[src/rtl/spi_rx_fifo.sv]
`default_nettype none
// ============================================================================
//  Module   : spi_rx_fifo
//  Purpose  : Receive-side byte buffer downstream of spi_master. Every byte
//             flagged by a new_data pulse is pushed into a small synchronous
//             FIFO. The FIFO drains through a registered read port and flags
//             dropped bytes with a sticky overflow bit.
//  Option   : Define SPI_RX_FIFO_FRAME_TAG_EN to tag the first byte written
//             after each falling edge of the active-low chip select (ss).
//             The tag is returned on rd_sof together with the byte.
//  Ports    :
//     clk       in   system clock (CLK_26 domain shared with spi_master)
//     rst       in   asynchronous active-high reset
//     new_data  in   one-cycle pulse, data_in valid in the same cycle
//     data_in   in   [7:0] received byte
//     ss        in   active-low chip select, used only for frame tagging
//     rd_en     in   read request
//     clr_ovf   in   clears the sticky overflow flag
//     rd_data   out  [7:0] registered read byte
//     rd_valid  out  one-cycle pulse per accepted read
//     rd_sof    out  first-byte-of-frame tag, valid with rd_valid
//     empty     out  FIFO holds no entries
//     full      out  FIFO holds DEPTH entries
//     count     out  [AW:0] number of entries
//     overflow  out  sticky, a byte was dropped
//  Revision : 1.0  initial release
// ============================================================================
module spi_rx_fifo #(
    parameter int DEPTH = 16,
    parameter int AW    = 4
) (
    input  logic          clk,
    input  logic          rst,
    input  logic          new_data,
    input  logic [7:0]    data_in,
    input  logic          ss,
    input  logic          rd_en,
    input  logic          clr_ovf,
    output logic [7:0]    rd_data,
    output logic          rd_valid,
    output logic          rd_sof,
    output logic          empty,
    output logic          full,
    output logic [AW:0]   count,
    output logic          overflow
);

`ifdef SPI_RX_FIFO_FRAME_TAG_EN
    localparam int c_EW = 9;
`else
    localparam int c_EW = 8;
`endif

    localparam logic [AW:0] c_FULL_CNT = (AW+1)'(DEPTH);

    // ------------------------------------------------------------------------
    // Storage and pointers
    // ------------------------------------------------------------------------
    logic [c_EW-1:0] r_mem [DEPTH];
    logic [AW-1:0]   r_wptr;
    logic [AW-1:0]   r_rptr;

    logic            w_rd_acc;
    logic            w_wr_acc;
    logic            w_drop;
    logic [AW:0]     w_count_nxt;
    logic [c_EW-1:0] w_wr_entry;

    // A read needs data present. A write needs a free slot, but when full
    // a read accepted in the same cycle frees the slot being written, since
    // wptr == rptr and the old entry is fetched before it is overwritten.
    // When empty the read is refused, so a concurrent write never falls
    // through to the read port.
    assign w_rd_acc = rd_en && !empty;
    assign w_wr_acc = new_data && (!full || w_rd_acc);
    assign w_drop   = new_data && full && !w_rd_acc;

    always_comb begin
        w_count_nxt = count;
        if (w_wr_acc && !w_rd_acc) begin
            w_count_nxt = count + 1'b1;
        end else if (w_rd_acc && !w_wr_acc) begin
            w_count_nxt = count - 1'b1;
        end
    end

    // ------------------------------------------------------------------------
    // Optional frame tagging
    // ------------------------------------------------------------------------
`ifdef SPI_RX_FIFO_FRAME_TAG_EN
    logic r_ss_q;
    logic r_sof_pending;
    logic w_ss_fall;

    assign w_ss_fall  = r_ss_q && !ss;
    assign w_wr_entry = {r_sof_pending, data_in};

    // The chip-select history starts idle (high). A new falling edge arms
    // the flag even if a write lands in the same cycle; only a write that
    // is actually stored consumes it, so dropped bytes leave it armed.
    always_ff @(posedge clk or posedge rst) begin
        if (rst) begin
            r_ss_q        <= 1'b1;
            r_sof_pending <= 1'b0;
        end else begin
            r_ss_q <= ss;
            if (w_ss_fall) begin
                r_sof_pending <= 1'b1;
            end else if (w_wr_acc) begin
                r_sof_pending <= 1'b0;
            end
        end
    end

    always_ff @(posedge clk or posedge rst) begin
        if (rst) begin
            rd_sof <= 1'b0;
        end else if (w_rd_acc) begin
            rd_sof <= r_mem[r_rptr][8];
        end
    end
`else
    logic w_unused_ss;

    assign w_unused_ss = ss;
    assign w_wr_entry  = data_in;
    assign rd_sof      = 1'b0;
`endif

    // ------------------------------------------------------------------------
    // Memory array: no reset, contents are don't-care until written
    // ------------------------------------------------------------------------
    always_ff @(posedge clk) begin
        if (w_wr_acc) begin
            r_mem[r_wptr] <= w_wr_entry;
        end
    end

    // ------------------------------------------------------------------------
    // Pointers, occupancy, status flags and read port
    // ------------------------------------------------------------------------
    always_ff @(posedge clk or posedge rst) begin
        if (rst) begin
            r_wptr   <= '0;
            r_rptr   <= '0;
            count    <= '0;
            empty    <= 1'b1;
            full     <= 1'b0;
            overflow <= 1'b0;
            rd_data  <= 8'h00;
            rd_valid <= 1'b0;
        end else begin
            if (w_wr_acc) begin
                r_wptr <= r_wptr + 1'b1;
            end
            if (w_rd_acc) begin
                r_rptr  <= r_rptr + 1'b1;
                rd_data <= r_mem[r_rptr][7:0];
            end
            rd_valid <= w_rd_acc;
            count    <= w_count_nxt;
            empty    <= (w_count_nxt == '0);
            full     <= (w_count_nxt == c_FULL_CNT);
            // A fresh drop outranks a clear request in the same cycle.
            if (w_drop) begin
                overflow <= 1'b1;
            end else if (clr_ovf) begin
                overflow <= 1'b0;
            end
        end
    end

endmodule
`default_nettype wire

[config.mk]
export PLATFORM = ihp-sg13g2
export DESIGN_NAME = spi_rx_fifo
export DESIGN_NICKNAME = d
export VERILOG_FILES = /design/src/rtl/spi_rx_fifo.sv
export SDC_FILE = /design/constraint.sdc
export NUM_CORES = 1
export LEC_CHECK = 0
export ABC_AREA = 1
export BUFFER_PORTS_ARGS = -buffer_cell sg13g2_buf_2
export CAP_MARGIN = 0
export CORE_MARGIN = 20
export CORE_UTILIZATION = 50
export CTS_BUF_LIST = sg13g2_buf_16
export DETAILED_ROUTE_END_ITERATION = 10
export PLACE_DENSITY = 0.74
export SETUP_SLACK_MARGIN = 0.1
export SYNTH_ARGS = -nofsm -noshare
export SYNTH_HDL_FRONTEND = slang
export SYNTH_SLANG_ARGS = --single-unit
[constraint.sdc]
create_clock -name clk -period 1.2 [get_ports clk]
set_clock_uncertainty 0.1 [all_clocks]
set_input_delay 0 -clock clk [delete_from_list [all_inputs] [get_ports clk]]
set_output_delay 0 -clock clk [all_outputs]
set_load 0.02 [all_outputs]
[ihp-sg13g2_excerpts/config.mk]
# From ihp-sg13g2/config.mk (excerpt)
# A value set with ?= is a default, which the design's own settings replace.
export DONT_USE_CELLS += \
sg13g2_lgcp_1 \
sg13g2_sighold \
sg13g2_slgcp_1 \
sg13g2_dfrbp_2
export IO_PLACER_V ?= Metal2
export IO_PLACER_H ?= Metal3
export MIN_ROUTING_LAYER    ?= Metal2
export MAX_ROUTING_LAYER    ?= Metal5
[ihp-sg13g2_excerpts/tech.lef]
# From ihp-sg13g2/lef/sg13g2_tech.lef (excerpt)
LAYER Metal2
  TYPE ROUTING ;
  DIRECTION VERTICAL ;
  PITCH 0.48 ;
  WIDTH 0.20 ;
END Metal2
LAYER Metal3
  TYPE ROUTING ;
  DIRECTION HORIZONTAL ;
  PITCH 0.42 ;
  WIDTH 0.20 ;
END Metal3
LAYER Metal4
  TYPE ROUTING ;
  DIRECTION VERTICAL ;
  PITCH 0.48 ;
  WIDTH 0.20 ;
END Metal4
LAYER Metal5
  TYPE ROUTING ;
  DIRECTION HORIZONTAL ;
  PITCH 0.42 ;
  WIDTH 0.20 ;
END Metal5
# From ihp-sg13g2/lef/sg13g2_stdcell.lef (excerpt)
SITE CoreSite
  CLASS CORE ;
  SIZE 0.48 BY 3.78 ;
END CoreSite
[ihp-sg13g2_excerpts/setRC.tcl]
# From ihp-sg13g2/setRC.tcl (excerpt)
# kohm/um and pF/um, for estimates until the routed wires are extracted.
set_layer_rc -layer Metal2 -resistance 2.53519E-03 -capacitance 1.69121E-04
set_layer_rc -layer Metal3 -resistance 1.54329E-03 -capacitance 1.82832E-04
set_layer_rc -layer Metal4 -resistance 6.31424E-04 -capacitance 1.66454E-04
set_layer_rc -layer Metal5 -resistance 6.84051E-04 -capacitance 8.57431E-05
set_wire_rc -signal -resistance 2.07259E-03 -capacitance 1.73072E-04
set_wire_rc -clock -resistance 2.48603E-03 -capacitance 1.44812E-04
[ihp-sg13g2_excerpts/cells.lib]
/* Parts of the Liberty data used for synthesis and timing (excerpt, values as in the source).
   Cells: for some kinds of gate, the type with the most total area after synthesis of run 1. It
   also covers part of the worst setup path after synthesis of run 1. Delay tables are given for
   some arcs of that path, cut to the rows and columns near its slews and loads. Further tables are
   examples, with their first few index points only. Everything else is left out. */
/* ihp-sg13g2/lib/sg13g2_stdcell_typ_1p20V_25C.lib */
library (sg13g2_stdcell_typ_1p20V_25C) {
  delay_model : table_lookup;
  capacitive_load_unit (1,pf);
  leakage_power_unit : "1pW";
  time_unit : "1ns";
  voltage_unit : "1V";
  input_threshold_pct_fall : 50;
  input_threshold_pct_rise : 50;
  nom_temperature : 25;
  nom_voltage : 1.2;
  output_threshold_pct_fall : 50;
  output_threshold_pct_rise : 50;
  slew_lower_threshold_pct_fall : 20;
  slew_lower_threshold_pct_rise : 20;
  slew_upper_threshold_pct_fall : 80;
  slew_upper_threshold_pct_rise : 80;
  operating_conditions (sg13g2_stdcell_typ_1p20V_25C) {
    process : 1;
    temperature : 25;
    voltage : 1.2;
  }
  lu_table_template (TIMING_DELAY_7x7ds1) {
    variable_1 : input_net_transition;
    variable_2 : total_output_net_capacitance;
  }
  power_lut_template (passive_POWER_7x1ds1) {
    variable_1 : input_transition_time;
  }
  cell (sg13g2_a21oi_2) {
    area : 14.5152;
    pin (Y) {
      direction : "output";
      function : "!((A1*A2)+B1)";
      timing () {
        related_pin : "A1";
        timing_sense : negative_unate;
        timing_type : combinational;
        cell_rise (TIMING_DELAY_7x7ds1) {
          index_1 ("0.0186, 0.0966, 0.174");
          index_2 ("0.001, 0.0468");
          values ( \
            "0.0426892, 0.17852", \
            "0.0672979, 0.210893", \
            "0.0802396, 0.238021" \
          );
        }
      }
    }
    pin (A1) {
      direction : "input";
      capacitance : 0.00581304;
    }
    pin (A2) {
      direction : "input";
      capacitance : 0.00608028;
    }
    pin (B1) {
      direction : "input";
      capacitance : 0.00564011;
    }
  }
  cell (sg13g2_and3_1) {
    area : 12.7008;
    pin (X) {
      direction : "output";
      function : "(A*B*C)";
      timing () {
        related_pin : "A";
        timing_sense : positive_unate;
        timing_type : combinational;
        cell_rise (TIMING_DELAY_7x7ds1) {
          index_1 ("0.0966, 0.174");
          index_2 ("0.001, 0.0234");
          values ( \
            "0.1217, 0.197818", \
            "0.144849, 0.222502" \
          );
        }
      }
    }
    pin (A) {
      direction : "input";
      capacitance : 0.00253572;
    }
    pin (B) {
      direction : "input";
      capacitance : 0.00251441;
    }
    pin (C) {
      direction : "input";
      capacitance : 0.00252248;
    }
  }
  cell (sg13g2_buf_4) {
    area : 14.5152;
    pin (X) {
      direction : "output";
      function : "A";
      timing () {
        related_pin : "A";
        timing_sense : positive_unate;
        timing_type : combinational;
        cell_fall (TIMING_DELAY_7x7ds1) {
          index_1 ("0.0186, 0.0966, 0.174");
          index_2 ("0.001, 0.0936");
          values ( \
            "0.0624446, 0.126646", \
            "0.0998451, 0.165055", \
            "0.124525, 0.191821" \
          );
        }
      }
    }
    pin (A) {
      direction : "input";
      capacitance : 0.00370215;
    }
  }
  cell (sg13g2_dfrbpq_1) {
    area : 48.9888;
    cell_leakage_power : 510.516;
    pin (Q) {
      direction : "output";
      function : "IQ";
      timing () {
        related_pin : "CLK";
        timing_sense : non_unate;
        timing_type : rising_edge;
        cell_rise (TIMING_DELAY_7x7ds1) {
          index_1 ("0.0186, 0.0966, 0.174");
          index_2 ("0.001, 0.0234");
          values ( \
            "0.156312, 0.221556", \
            "0.193883, 0.259702", \
            "0.219552, 0.28525" \
          );
        }
      }
    }
    pin (CLK) {
      direction : "input";
      capacitance : 0.00276968;
      internal_power () {
        rise_power (passive_POWER_7x1ds1) {
          index_1 ("0.0186, 0.0966, 0.174");
          values ( \
            "0.0110468, 0.0106605, 0.0106869" \
          );
        }
      }
    }
    pin (D) {
      direction : "input";
      capacitance : 0.00141962;
    }
    pin (RESET_B) {
      direction : "input";
      capacitance : 0.00508666;
    }
    ff (IQ,IQN) {
      clear : "RESET_B'";
      clocked_on : "CLK";
      next_state : "D";
    }
  }
  cell (sg13g2_inv_1) {
    area : 5.4432;
    cell_leakage_power : 63.0032;
    pin (Y) {
      direction : "output";
      function : "!(A)";
    }
    pin (A) {
      direction : "input";
      capacitance : 0.00286745;
    }
  }
  cell (sg13g2_nand2_1) {
    area : 7.2576;
    cell_leakage_power : 81.2456;
    pin (Y) {
      direction : "output";
      function : "!(A*B)";
    }
    pin (A) {
      direction : "input";
      capacitance : 0.00288593;
    }
    pin (B) {
      direction : "input";
      capacitance : 0.00297812;
    }
  }
  cell (sg13g2_nand2_2) {
    area : 10.8864;
    pin (Y) {
      direction : "output";
      function : "!(A*B)";
      timing () {
        related_pin : "A";
        timing_sense : negative_unate;
        timing_type : combinational;
        cell_fall (TIMING_DELAY_7x7ds1) {
          index_1 ("0.0186, 0.0966, 0.174");
          index_2 ("0.001, 0.0468");
          values ( \
            "0.027759, 0.128487", \
            "0.0486642, 0.169885", \
            "0.0604594, 0.205843" \
          );
        }
      }
    }
    pin (A) {
      direction : "input";
      capacitance : 0.00559162;
    }
    pin (B) {
      direction : "input";
      capacitance : 0.00571313;
    }
  }
  cell (sg13g2_nor2_1) {
    area : 7.2576;
    cell_leakage_power : 82.9235;
    pin (Y) {
      direction : "output";
      function : "!(A+B)";
    }
    pin (A) {
      direction : "input";
      capacitance : 0.00304068;
    }
    pin (B) {
      direction : "input";
      capacitance : 0.00291906;
    }
  }
  cell (sg13g2_o21ai_1) {
    area : 9.072;
    cell_leakage_power : 126.64;
    pin (Y) {
      direction : "output";
      function : "!((A1+A2)*B1)";
      timing () {
        related_pin : "A2";
        timing_sense : negative_unate;
        timing_type : combinational;
        cell_rise (TIMING_DELAY_7x7ds1) {
          index_1 ("0.0186, 0.0966");
          index_2 ("0.001, 0.0234");
          values ( \
            "0.0584838, 0.216364", \
            "0.0878974, 0.251992" \
          );
        }
      }
    }
    pin (A1) {
      direction : "input";
      capacitance : 0.00337155;
    }
    pin (A2) {
      direction : "input";
      capacitance : 0.0033406;
    }
    pin (B1) {
      direction : "input";
      capacitance : 0.00320963;
    }
  }
}
# Use of the excerpt's cells after synthesis of run 1
# synth_cells_by_type
lib_cell,count,total_area_um2
dfrbpq_1,153,7495.3
nand2_1,247,1792.6
o21ai_1,133,1206.6
nor2_1,38,275.8
inv_1,42,228.6
buf_4,14,203.2
nand2_2,9,98.0
a21oi_2,1,14.5
and3_1,1,12.7
other types (12),253,2288.0
all cells,891,13615.3

# Worst setup path after synthesis of run 1, arc by arc
# OpenSTA, ideal clock, no wires.
# synth_launch
path_type,register -> register
launch_clk_at_ns,0.0000
# synth_arcs
lib_cell,arc,edge_in_out,input_slew_ns,fanout,load_pF,cell_delay_ns,out_arrival_ns
dfrbpq_1,CLK -> Q,rise -> rise,0.0000,2,0.0089,0.1702,0.1702
nand2_2,B -> Y,rise -> fall,0.0474,8,0.0255,0.0982,0.2684
a21oi_2,A1 -> Y,fall -> rise,0.0874,6,0.0208,0.1261,0.3946
and3_1,A -> X,rise -> rise,0.1169,1,0.0027,0.1334,0.5280
buf_2,A -> X,rise -> rise,0.0332,3,0.0170,0.0877,0.6157
nand2_2,A -> Y,rise -> fall,0.0466,7,0.0206,0.0816,0.6973
buf_4,A -> X,fall -> fall,0.0877,10,0.0309,0.1166,0.8139
o21ai_1,A2 -> Y,fall -> rise,0.0400,1,0.0014,0.0695,0.8834
# synth_capture
t_arrival_ns,0.8834
t_required_ns,0.9717
slack_ns,0.0883

==> run metrics, run 1 <==
Synth area leaders=dfrbpq_1, nand2_1, o21ai_1, nand3_1, nand2b_1; WP data arrival=1.40 ns; GP Congestion=0.4982; Synth area leader=dfrbpq_1; Seq/Total Area, Yosys=55.05%; Routed WL per cell=28.50 microns; hold depth=5; gr usage total=10.17%; # IOs=32; Sink Count=153; die area=0.04203 sq mm; r2r worst-path depth=11; Port Buffers=29; Clock Tree Buf Depth=3; Setup violations, final=27; period utilisation layout=110.7%; status=finished, violations left; max frequency=752.8 MHz; GR Util Metal2=25.33%; DRT Pass-1 Iters=4; min Tclk post-route=1.328 ns; Metal2 WL=17.71 mm; Final WS setup=-0.1283 ns; Setup CP Type=flop to flop; Worst-path clk slew=0.02 ns; worst r2r src=r_rptr[0]; average size of a mapped cell=15.28 sq um; Root Buffer=buf_16; Pins Over Slew Limit=0; CP max FO=5; Worst-Skew Late Latency=0.29 ns; top_reg_cell synth=dfrbpq_1; Pleak=586.2 nW; GR Overflow Total=0; Mapped Area=0.01362 sq mm; Die W=205.0 microns; endpoints failing hold=0; R2R setup slack=-0.13 ns; Relative slew margins=89.44%; area occupied by multi-input gates=0.005663 sq mm; top post-synthesis cells by count=nand2_1, dfrbpq_1, o21ai_1; proportion of layout cells with a drive suffix above 1=26.38%; Min Hold Slack=0.01253 ns; largest net degree at the start of global routing=17; CTS tree=built; RSZ-0062 raised after global routing=true; tap cells=0; nets=1,245; antenna cells=0; Cells after Synth=891; CORE AREA=0.02614 sq mm; number of DRC markers in iteration 0=544; antenna violations before repair=0; Synth warnings=1; # DRC=0; Metal3 wire length=14.53 mm; row cnt=42; most common cell in the synthesized netlist=nand2_1; RR Endpoint=rd_data[7]; GRT Metal3 Usage=15.85%; final core utilization=78.74%; FF+latch count, synth=153; Metal4 WL=2.944 mm; gr busiest metal=Metal2; Register Area=0.007501 sq mm; global-route wire length before repair=48.91 mm; synth-to-layout area growth=51.16%; total CTS buffers=49; mux cell area share after synthesis=0%; Die Y=205.0 microns; ANT nets after route=0; Hold Path End=count[0]; Worst Path Required=1.27 ns; FILL cells=897; vias per cell=6.015; Worst Tran Pin Value=0.2647 ns; largest family of logic cells by synthesized area=simple AND/OR/NAND/NOR gates; number of global-route vias before repair=7,009; failing checks=max-fanout violations, negative setup slack; Worst VDD drop=30,570 uV; max-fanout violation count=1; number of distinct library cells after synthesis=21; Max H-tree Level=5; HPWL Detailed=20.54 mm; GRT Metal4 Usage=0.6110%; Worst Hold Launch=new_data; simple-gate portion of the synthesized area=28.38%; DR vias=7,435; pwr/cell area=1377 mW/mm^2; total wire length=35.22 mm; Hold/Removal Path Class=input pin to flop; pre-CTS WS=-0.06361 ns; Max-cap violations=0; Overall Power=28.35 mW; Synth top area share=55.05%; compound-gate portion of the synthesized area=9.502%; Crit. End Element=flop; XOR/XNOR share of the synthesized area=0.7463%; Startpoint Class=flop; Worst Setup SP=r_rptr[0]; starting density of the core=52.09%
==> layout by cell type (no fill, tap or decap) <==
master and count:
nor3_1 1, nand2_1 172, buf_8 69, a21oi_1 6, dfrbpq_1 150, buf_1 66
dlygate4sd3_1 11, dfrbpq_2 3, nand2_2 84, tielo 1, nor2b_2 9, buf_4 8
a21oi_2 3, inv_1 44, nand2b_1 50, nand3_1 102, inv_2 2, o21ai_1 133
and3_2 1, nand4_1 2, tiehi 128, nor3_2 4, xnor2_1 7, buf_2 48
nor2_2 18, nor2_1 22, inv_4 3, buf_16 74, nor2b_1 15
==> area by class of cell <==
| type | count | area share [%] |
|---|---|---|
| clock buffers | 49 | 10.80 |
| clock inverters | 7 | 0.1851 |
| inverters | 42 | 1.208 |
| multi-input cells | 629 | 27.51 |
| flip-flops and latches | 153 | 36.45 |
| tie cells | 129 | 4.549 |
| repair buffers | 227 | 19.30 |
==> worst max-delay path: stages, from the launching register on <==
cell and delay [ns]:
dfrbpq_2 0.21, inv_4 0.08, buf_1 0.10, nand2_2 0.08
buf_8 0.11, nor2b_1 0.09, nor2_1 0.08, nand2_1 0.07
nand3_1 0.15, nand2_2 0.06, nand2_2 0.06, nand2_2 0.03
==> layer usage <==
metal / vias up / part of all wire [%]
Metal5: - / 0.12
Metal4: 2 / 8.4
Metal3: 380 / 41
Metal2: 3488 / 50
Metal1: 3565 / -
==> state kept, by name (all words and copies together) (netlist names) <==
| signal | count |
|---|---|
| r_mem | 128 |
| rd_data | 8 |
| count | 5 |
| r_rptr | 4 |
| r_wptr | 4 |
| empty | 1 |
| full | 1 |
| overflow | 1 |
| rd_valid | 1 |
==> through the flow <==
step | instances | setup TNS (ns) | instance area, sq um
5_1_grt | 1236 | -8.369 | 20580
6_report | 1236 | -0.6625 | 20580
4_1_cts | 1212 | -0.01015 | 19720
3_3_place_gp | 1114 | -0.06350 | 15600
3_5_place_dp | 1114 | -0.2170 | 15600
2_1_floorplan | 1018 | 0 | 14540
==> repair_timing <==
action                                  in CTS  in global routing
hold endpoints to repair                    35                  4
resized for setup                          191                 99
pin swaps                                   52                 50
setup buffers                               32                 23
cloned                                       0                  0
endpoints found under the setup margin     131                144
hold buffers                                10                  1
==> worst max path at each step <==
stage                        end  slack [ns]  cells after the start
floorplan           r_mem[10][0]        0.09                      7
global placement      rd_data[4]       -0.05                     11
detailed placement    rd_data[4]       -0.06                     11
CTS                  r_mem[1][7]      -0.004                      7
global route          rd_data[7]       -0.20                     11
finish                rd_data[7]       -0.13                     11
==> logic make-up (layout without fill, tap and decap cells) <==
kind of cell,count (synthesis),count (layout)
and+or+nand+nor,480,480
AOI/OAI and AO/OA,142,142
DFF,153,153
buffers and inverters,107,325
other,2,129
xor gates and xnor gates,7,7
==> where the power goes <==
part	total, mW	switching (mW)	internal [mW]
Combinational	9.07	4.56	4.51
Clock	8.07	2.15	5.92
Sequential	11.2	1.07	10.1
Power figures use the tool's default switching activity.
==> run 2: changes to the inputs <==
--- a/config.mk
+++ b/config.mk
@@ -8,6 +8,7 @@
 export ABC_AREA = 1
 export BUFFER_PORTS_ARGS = -buffer_cell sg13g2_buf_2
 export CAP_MARGIN = 0
+export CORE_ASPECT_RATIO = 1.25
 export CORE_MARGIN = 20
 export CORE_UTILIZATION = 50
 export CTS_BUF_LIST = sg13g2_buf_16
==> run 2 against run 1 <==
- the run still ends with max-fanout violations, negative setup slack unresolved
- critical path depth fell by 1
- utilization down 6.0 points
- sequential power barely moved
- via count is 4.3% lower
- first-iteration DRC count shrank 5.7%
- combinational power is 13% lower
- cell area fell by 5.5%
- hold slack about the same
- power shrank 4.8%
- final cell count is 1.1% lower
- sequential cell count unchanged
- critical path type unchanged
- largest cell class unchanged
==> run metrics, run 2 (synthesis results as in run 1) <==
nets=1,232; largest net degree at the start of global routing=17; pre-CTS WS=-0.07662 ns; RR Endpoint=r_mem[15][6]; failing checks=max-fanout violations, negative setup slack; Die W=187.6 microns; Hold/Removal Path Class=input pin to flop; RSZ-0062 raised after global routing=true; antenna violations before repair=0; Die Y=224.5 microns; gr usage total=9.357%; min Tclk post-route=1.414 ns; Finished Cell Area=0.01945 sq mm; Crit path depth=10; Startpoint Class=flop; Top reg by flops=r_mem; Critical Path, Cell by Cell=nand2_2 -> a21oi_2 -> buf_2 -> nand2_2 -> buf_1 -> nor2_2 -> nand2_2 -> buf_4 -> buf_8 -> o21ai_1; worst r2r src=empty; DR vias=7,119; Worst-Skew Late Latency=0.30 ns; DRT Pass-1 Iters=4; HPWL Detailed=20.03 mm; period utilisation layout=117.8%; Sink Count=153; cell family with most CP delay=buffers and inverters; CP peak stage delay=0.19 ns; Crit. End Element=flop; global-route wire length before repair=45.71 mm; max frequency=707.3 MHz; max reg flops=128; max-fanout violation count=1; crit path buf inv count=4; die area=0.04211 sq mm; total CTS buffers=49; number of global-route vias before repair=6,646; synth-to-layout area growth=42.88%; crit path to=r_mem[15][6]; CTS tree=built; commonest non-fill, non-tap cell in the layout=nand2_1; CP most frequent cell=nand2_2; number of DRC markers in iteration 0=513; # DRC=0; ANT nets after route=0; starting density of the core=50.92%; Worst-path clk slew=0.02 ns; r2r worst-path depth=10; Top Registers=r_mem: 128 flops, rd_data: 8 flops, count: 5 flops; Overall Power=26.99 mW; CP max FO=8; # IOs=32; Pleak=654.8 nW; CP max-delay cell=dfrbpq_2; Max H-tree Level=5; CORE AREA=0.02674 sq mm; Final WS setup=-0.2138 ns; Pins Over Slew Limit=0; tap cells=0; proportion of layout cells with a drive suffix above 1=23.96%; Root Buffer=buf_16; Worst Setup SP=empty; Relative slew margins=89.03%; row cnt=48; antenna cells=0; Worst Tran Pin Value=0.2750 ns; Routed WL per cell=25.46 microns; Clock Tree Buf Depth=3; total wire length=31.14 mm; Min Hold Slack=0.01289 ns; WP data arrival=1.48 ns; GP Congestion=0.5057; pwr/cell area=1387 mW/mm^2; dpl cell area=0.01559 sq mm; Worst VDD drop=17,850 uV; Setup violations, final=106; most frequent cells in the layout=nand2_1, dfrbpq_1, o21ai_1, tiehi, nand3_1; Max-cap violations=0; Setup CP Type=flop to flop; status=finished, violations left; vias per cell=5.821; Worst Path Required=1.26 ns; # hold bufs at CTS=10; Port Buffers=29; GR Overflow Total=0; R2R setup slack=-0.21 ns; endpoints failing hold=0
## run 2: worst min path at each step
stage	end	cells past startpoint	startpoint	slack, ns
finish	r_rptr[0]	5	rd_en	0.01
global route	r_rptr[0]	5	rd_en	-0.05
CTS	r_rptr[0]	5	rd_en	-0.04
detailed placement	overflow	2	clr_ovf	0.05
global placement	overflow	2	clr_ovf	0.05
floorplan	overflow	1	clr_ovf	-0.02
## run 2: worst reg2reg max path, stage by stage (launching register included)
cell	delay, ns
dfrbpq_2	0.19
nand2_2	0.09
a21oi_2	0.14
buf_2	0.12
nand2_2	0.09
buf_1	0.10
nor2_2	0.09
nand2_2	0.10
buf_4	0.10
buf_8	0.08
o21ai_1	0.08
## run 2: stage by stage
stage	instances	utilization, %	TNS [ns]
after floorplan	1018	-	0
after global placement	1110	58.33	-0.1972
after detailed placement	1110	58.33	-0.4920
after CTS	1203	70.82	-0.004074
after global routing	1223	72.76	-16.69
final	1223	72.76	-7.502
## run 2: area by class of cell
type	instances	area (sq um)
clock buffer	49	2223
timing repair buffer	214	2932
multi-input combinational	629	5585
sequential	153	7501
clock inverter	7	38.10
tie	129	936.2
fill	1058	7283
inverter	42	239.5
## run 2: report_power, final
part | internal (mW) | total, mW | switching (mW)
combinational | 3.72 | 7.85 | 4.13
sequential | 10.1 | 11.1 | 0.990
clock | 5.92 | 8.02 | 2.10
total | 19.8 | 27.0 | 7.22
## run 2: layer usage
metal | wire [microns] | track usage [%]
Metal2 | 17070 | 26.19
Metal3 | 11580 | 12.57
Metal4 | 2485 | 0.3810
Metal5 | 0 | 0
## run 2: what timing repair did
item                                    CTS  global route
pin swaps                                30            36
hold endpoints to repair                 34             1
setup buffers                            27            20
endpoints found under the setup margin  136           145
resized for setup                       115            66
==> run 3: changes to the inputs <==
--- a/config.mk
+++ b/config.mk
@@ -7,9 +7,8 @@
 export LEC_CHECK = 0
 export ABC_AREA = 1
 export BUFFER_PORTS_ARGS = -buffer_cell sg13g2_buf_2
-export CAP_MARGIN = 0
+export CAP_MARGIN = 20
 export CORE_ASPECT_RATIO = 1.25
-export CORE_MARGIN = 20
 export CORE_UTILIZATION = 50
 export CTS_BUF_LIST = sg13g2_buf_16
 export DETAILED_ROUTE_END_ITERATION = 10
==> run 3 against run 2 <==
- critical path type unchanged
- the run still ends with max-fanout violations, negative setup slack unresolved
- clock-buffer cell count is the same
- highest routed layer is now Metal5
- critical path depth is the same
- largest power group unchanged
- sequential cell count is the same
==> run metrics, run 3 (synthesis results as in run 1) <==
antenna violations before repair=0; synth-to-layout area growth=41.32%; post-route non-filler standard cell count=1,212; largest net degree at the start of global routing=17; Top reg by flops=r_mem; GP Congestion=0.4556; WP data arrival=1.35 ns; max frequency=763.1 MHz; ANT nets after route=0; Pleak=659.7 nW; GRT Metal3 Usage=13.95%; RSZ-0062 raised after global routing=true; Max H-tree Level=5; pre-CTS WS=-0.2155 ns; period utilisation layout=109.2%; Die Y=219.5 microns; Worst-path clk slew=0.02 ns; starting density of the core=51.09%; # DRC=0; global-route wire length before repair=47.00 mm; Routed WL per cell=26.58 microns; status=finished, violations left; pwr/cell area=1386 mW/mm^2; max reg flops=128; total wire length=32.22 mm; Worst VDD drop=23,130 uV; proportion of layout cells with a drive suffix above 1=20.79%; min Tclk post-route=1.310 ns; Relative slew margins=87.61%; r2r worst-path depth=10; Sink Count=153; row cnt=48; DR vias=7,367; number of DRC markers in iteration 0=697; crit path to=r_mem[11][3]; Hold/Removal Path Class=input pin to flop; Final WS setup=-0.1104 ns; Finished Cell Area=0.01924 sq mm; failing checks=max-fanout violations, negative setup slack; Die W=182.6 microns; endpoints failing hold=0; Max-cap violations=0; Worst Tran Pin Value=0.3107 ns; GRT Metal4 Usage=0.3924%; Clock Tree Buf Depth=3; Root Buffer=buf_16; commonest non-fill, non-tap cell in the layout=nand2_1; Worst Path Required=1.24 ns; antenna cells=0; worst r2r src=empty; GR Overflow Total=0; # IOs=32; Setup CP Type=flop to flop; die area=0.04008 sq mm; max-fanout violation count=1; CORE AREA=0.02665 sq mm; Top Registers=r_mem: 128 flops, rd_data: 8 flops, count: 5 flops; Startpoint Class=flop; CP max FO=7; Worst-Skew Late Latency=0.29 ns; gr usage total=10.40%; gr busiest metal=Metal2; CTS tree=built; number of global-route vias before repair=6,764; total CTS buffers=49; Post-Place Cells=1,115; GR Util Metal2=29.07%; final core utilization=72.20%; vias per cell=6.078; R2R setup slack=-0.11 ns; dpl cell area=0.01564 sq mm; Setup violations, final=67; nets=1,221; HPWL Detailed=21.20 mm; Overall Power=26.67 mW; Port Buffers=29; DRT Pass-1 Iters=5; RR Endpoint=r_mem[11][3]; Worst Setup SP=empty; Pins Over Slew Limit=0; most frequent cells in the layout=nand2_1, dfrbpq_1, o21ai_1, tiehi, nand3_1; Crit. End Element=flop; tap cells=0
-- run 3: cell count changes in the layout (fill, tap and decap cells not counted), sizes merged --
cell	previous run	this run
dlygate4sd3	10	12
dlygate4sd2	0	1
buf	253	239
-- run 3: layer usage --
metal / routed length (microns) / vias up / share of wire, %
Metal2: 17630 / 3460 / 55
Metal3: 11810 / 384 / 37
Metal1: - / 3515 / -
Metal4: 2714 / 8 / 8.4
Metal5: 65 / - / 0.20
-- run 3: area by class of cell --
cell class	instances	area (sq um)
tie cells	129	936.2
clock inverters	7	38.10
repair buffers	203	2827
flip-flops and latches	153	7503
clock buffers	49	2223
multi-input cells	629	5474
inverters	42	241.3
fillers	1056	7408
-- run 3: how the worst min path moves through the flow --
| stage | start | cells past startpoint | slack, ns | to |
|---|---|---|---|---|
| final | rd_en | 6 | 0.04 | r_rptr[2] |
| after global routing | rd_en | 6 | 0.04 | r_rptr[2] |
| after CTS | new_data | 7 | 0.04 | count[1] |
| after detailed placement | clr_ovf | 2 | 0.06 | overflow |
| after global placement | clr_ovf | 2 | 0.05 | overflow |
| after floorplan | clr_ovf | 1 | -0.02 | overflow |
-- run 3: through the flow --
| step | setup TNS (ns) | hold WS, ns |
|---|---|---|
| 2_1_floorplan | 0 | -0.01877 |
| 3_3_place_gp | -0.7778 | 0.04934 |
| 3_5_place_dp | -1.882 | 0.05844 |
| 4_1_cts | 0 | 0.04097 |
| 5_1_grt | -7.024 | 0.03710 |
| 6_report | -2.369 | 0.04261 |
-- run 3: power breakdown --
part | total, mW | switching, mW | internal, mW
clock | 8.05 | 2.12 | 5.92
sequential | 11.2 | 1.06 | 10.1
combinational | 7.44 | 4.04 | 3.40
total | 26.7 | 7.22 | 19.5
-- run 3: timing repair --
item / 4_1_cts / 5_1_grt
gates resized for setup: 59 / 83
endpoints found under the setup margin: 136 / 143
hold buffers: 13 / 0
endpoints found under the hold margin: 32 / 0
pin swaps: 17 / 24
setup buffers: 10 / 18
-- run 3: worst max-delay path, stage by stage (launching register included) --
cell,delay [ns]
dfrbpq_2,0.19
nand2_2,0.08
a21oi_2,0.09
buf_8,0.11
nand2_2,0.07
buf_4,0.09
nor2_2,0.07
nand2_2,0.08
buf_8,0.11
buf_16,0.08
o21ai_1,0.10
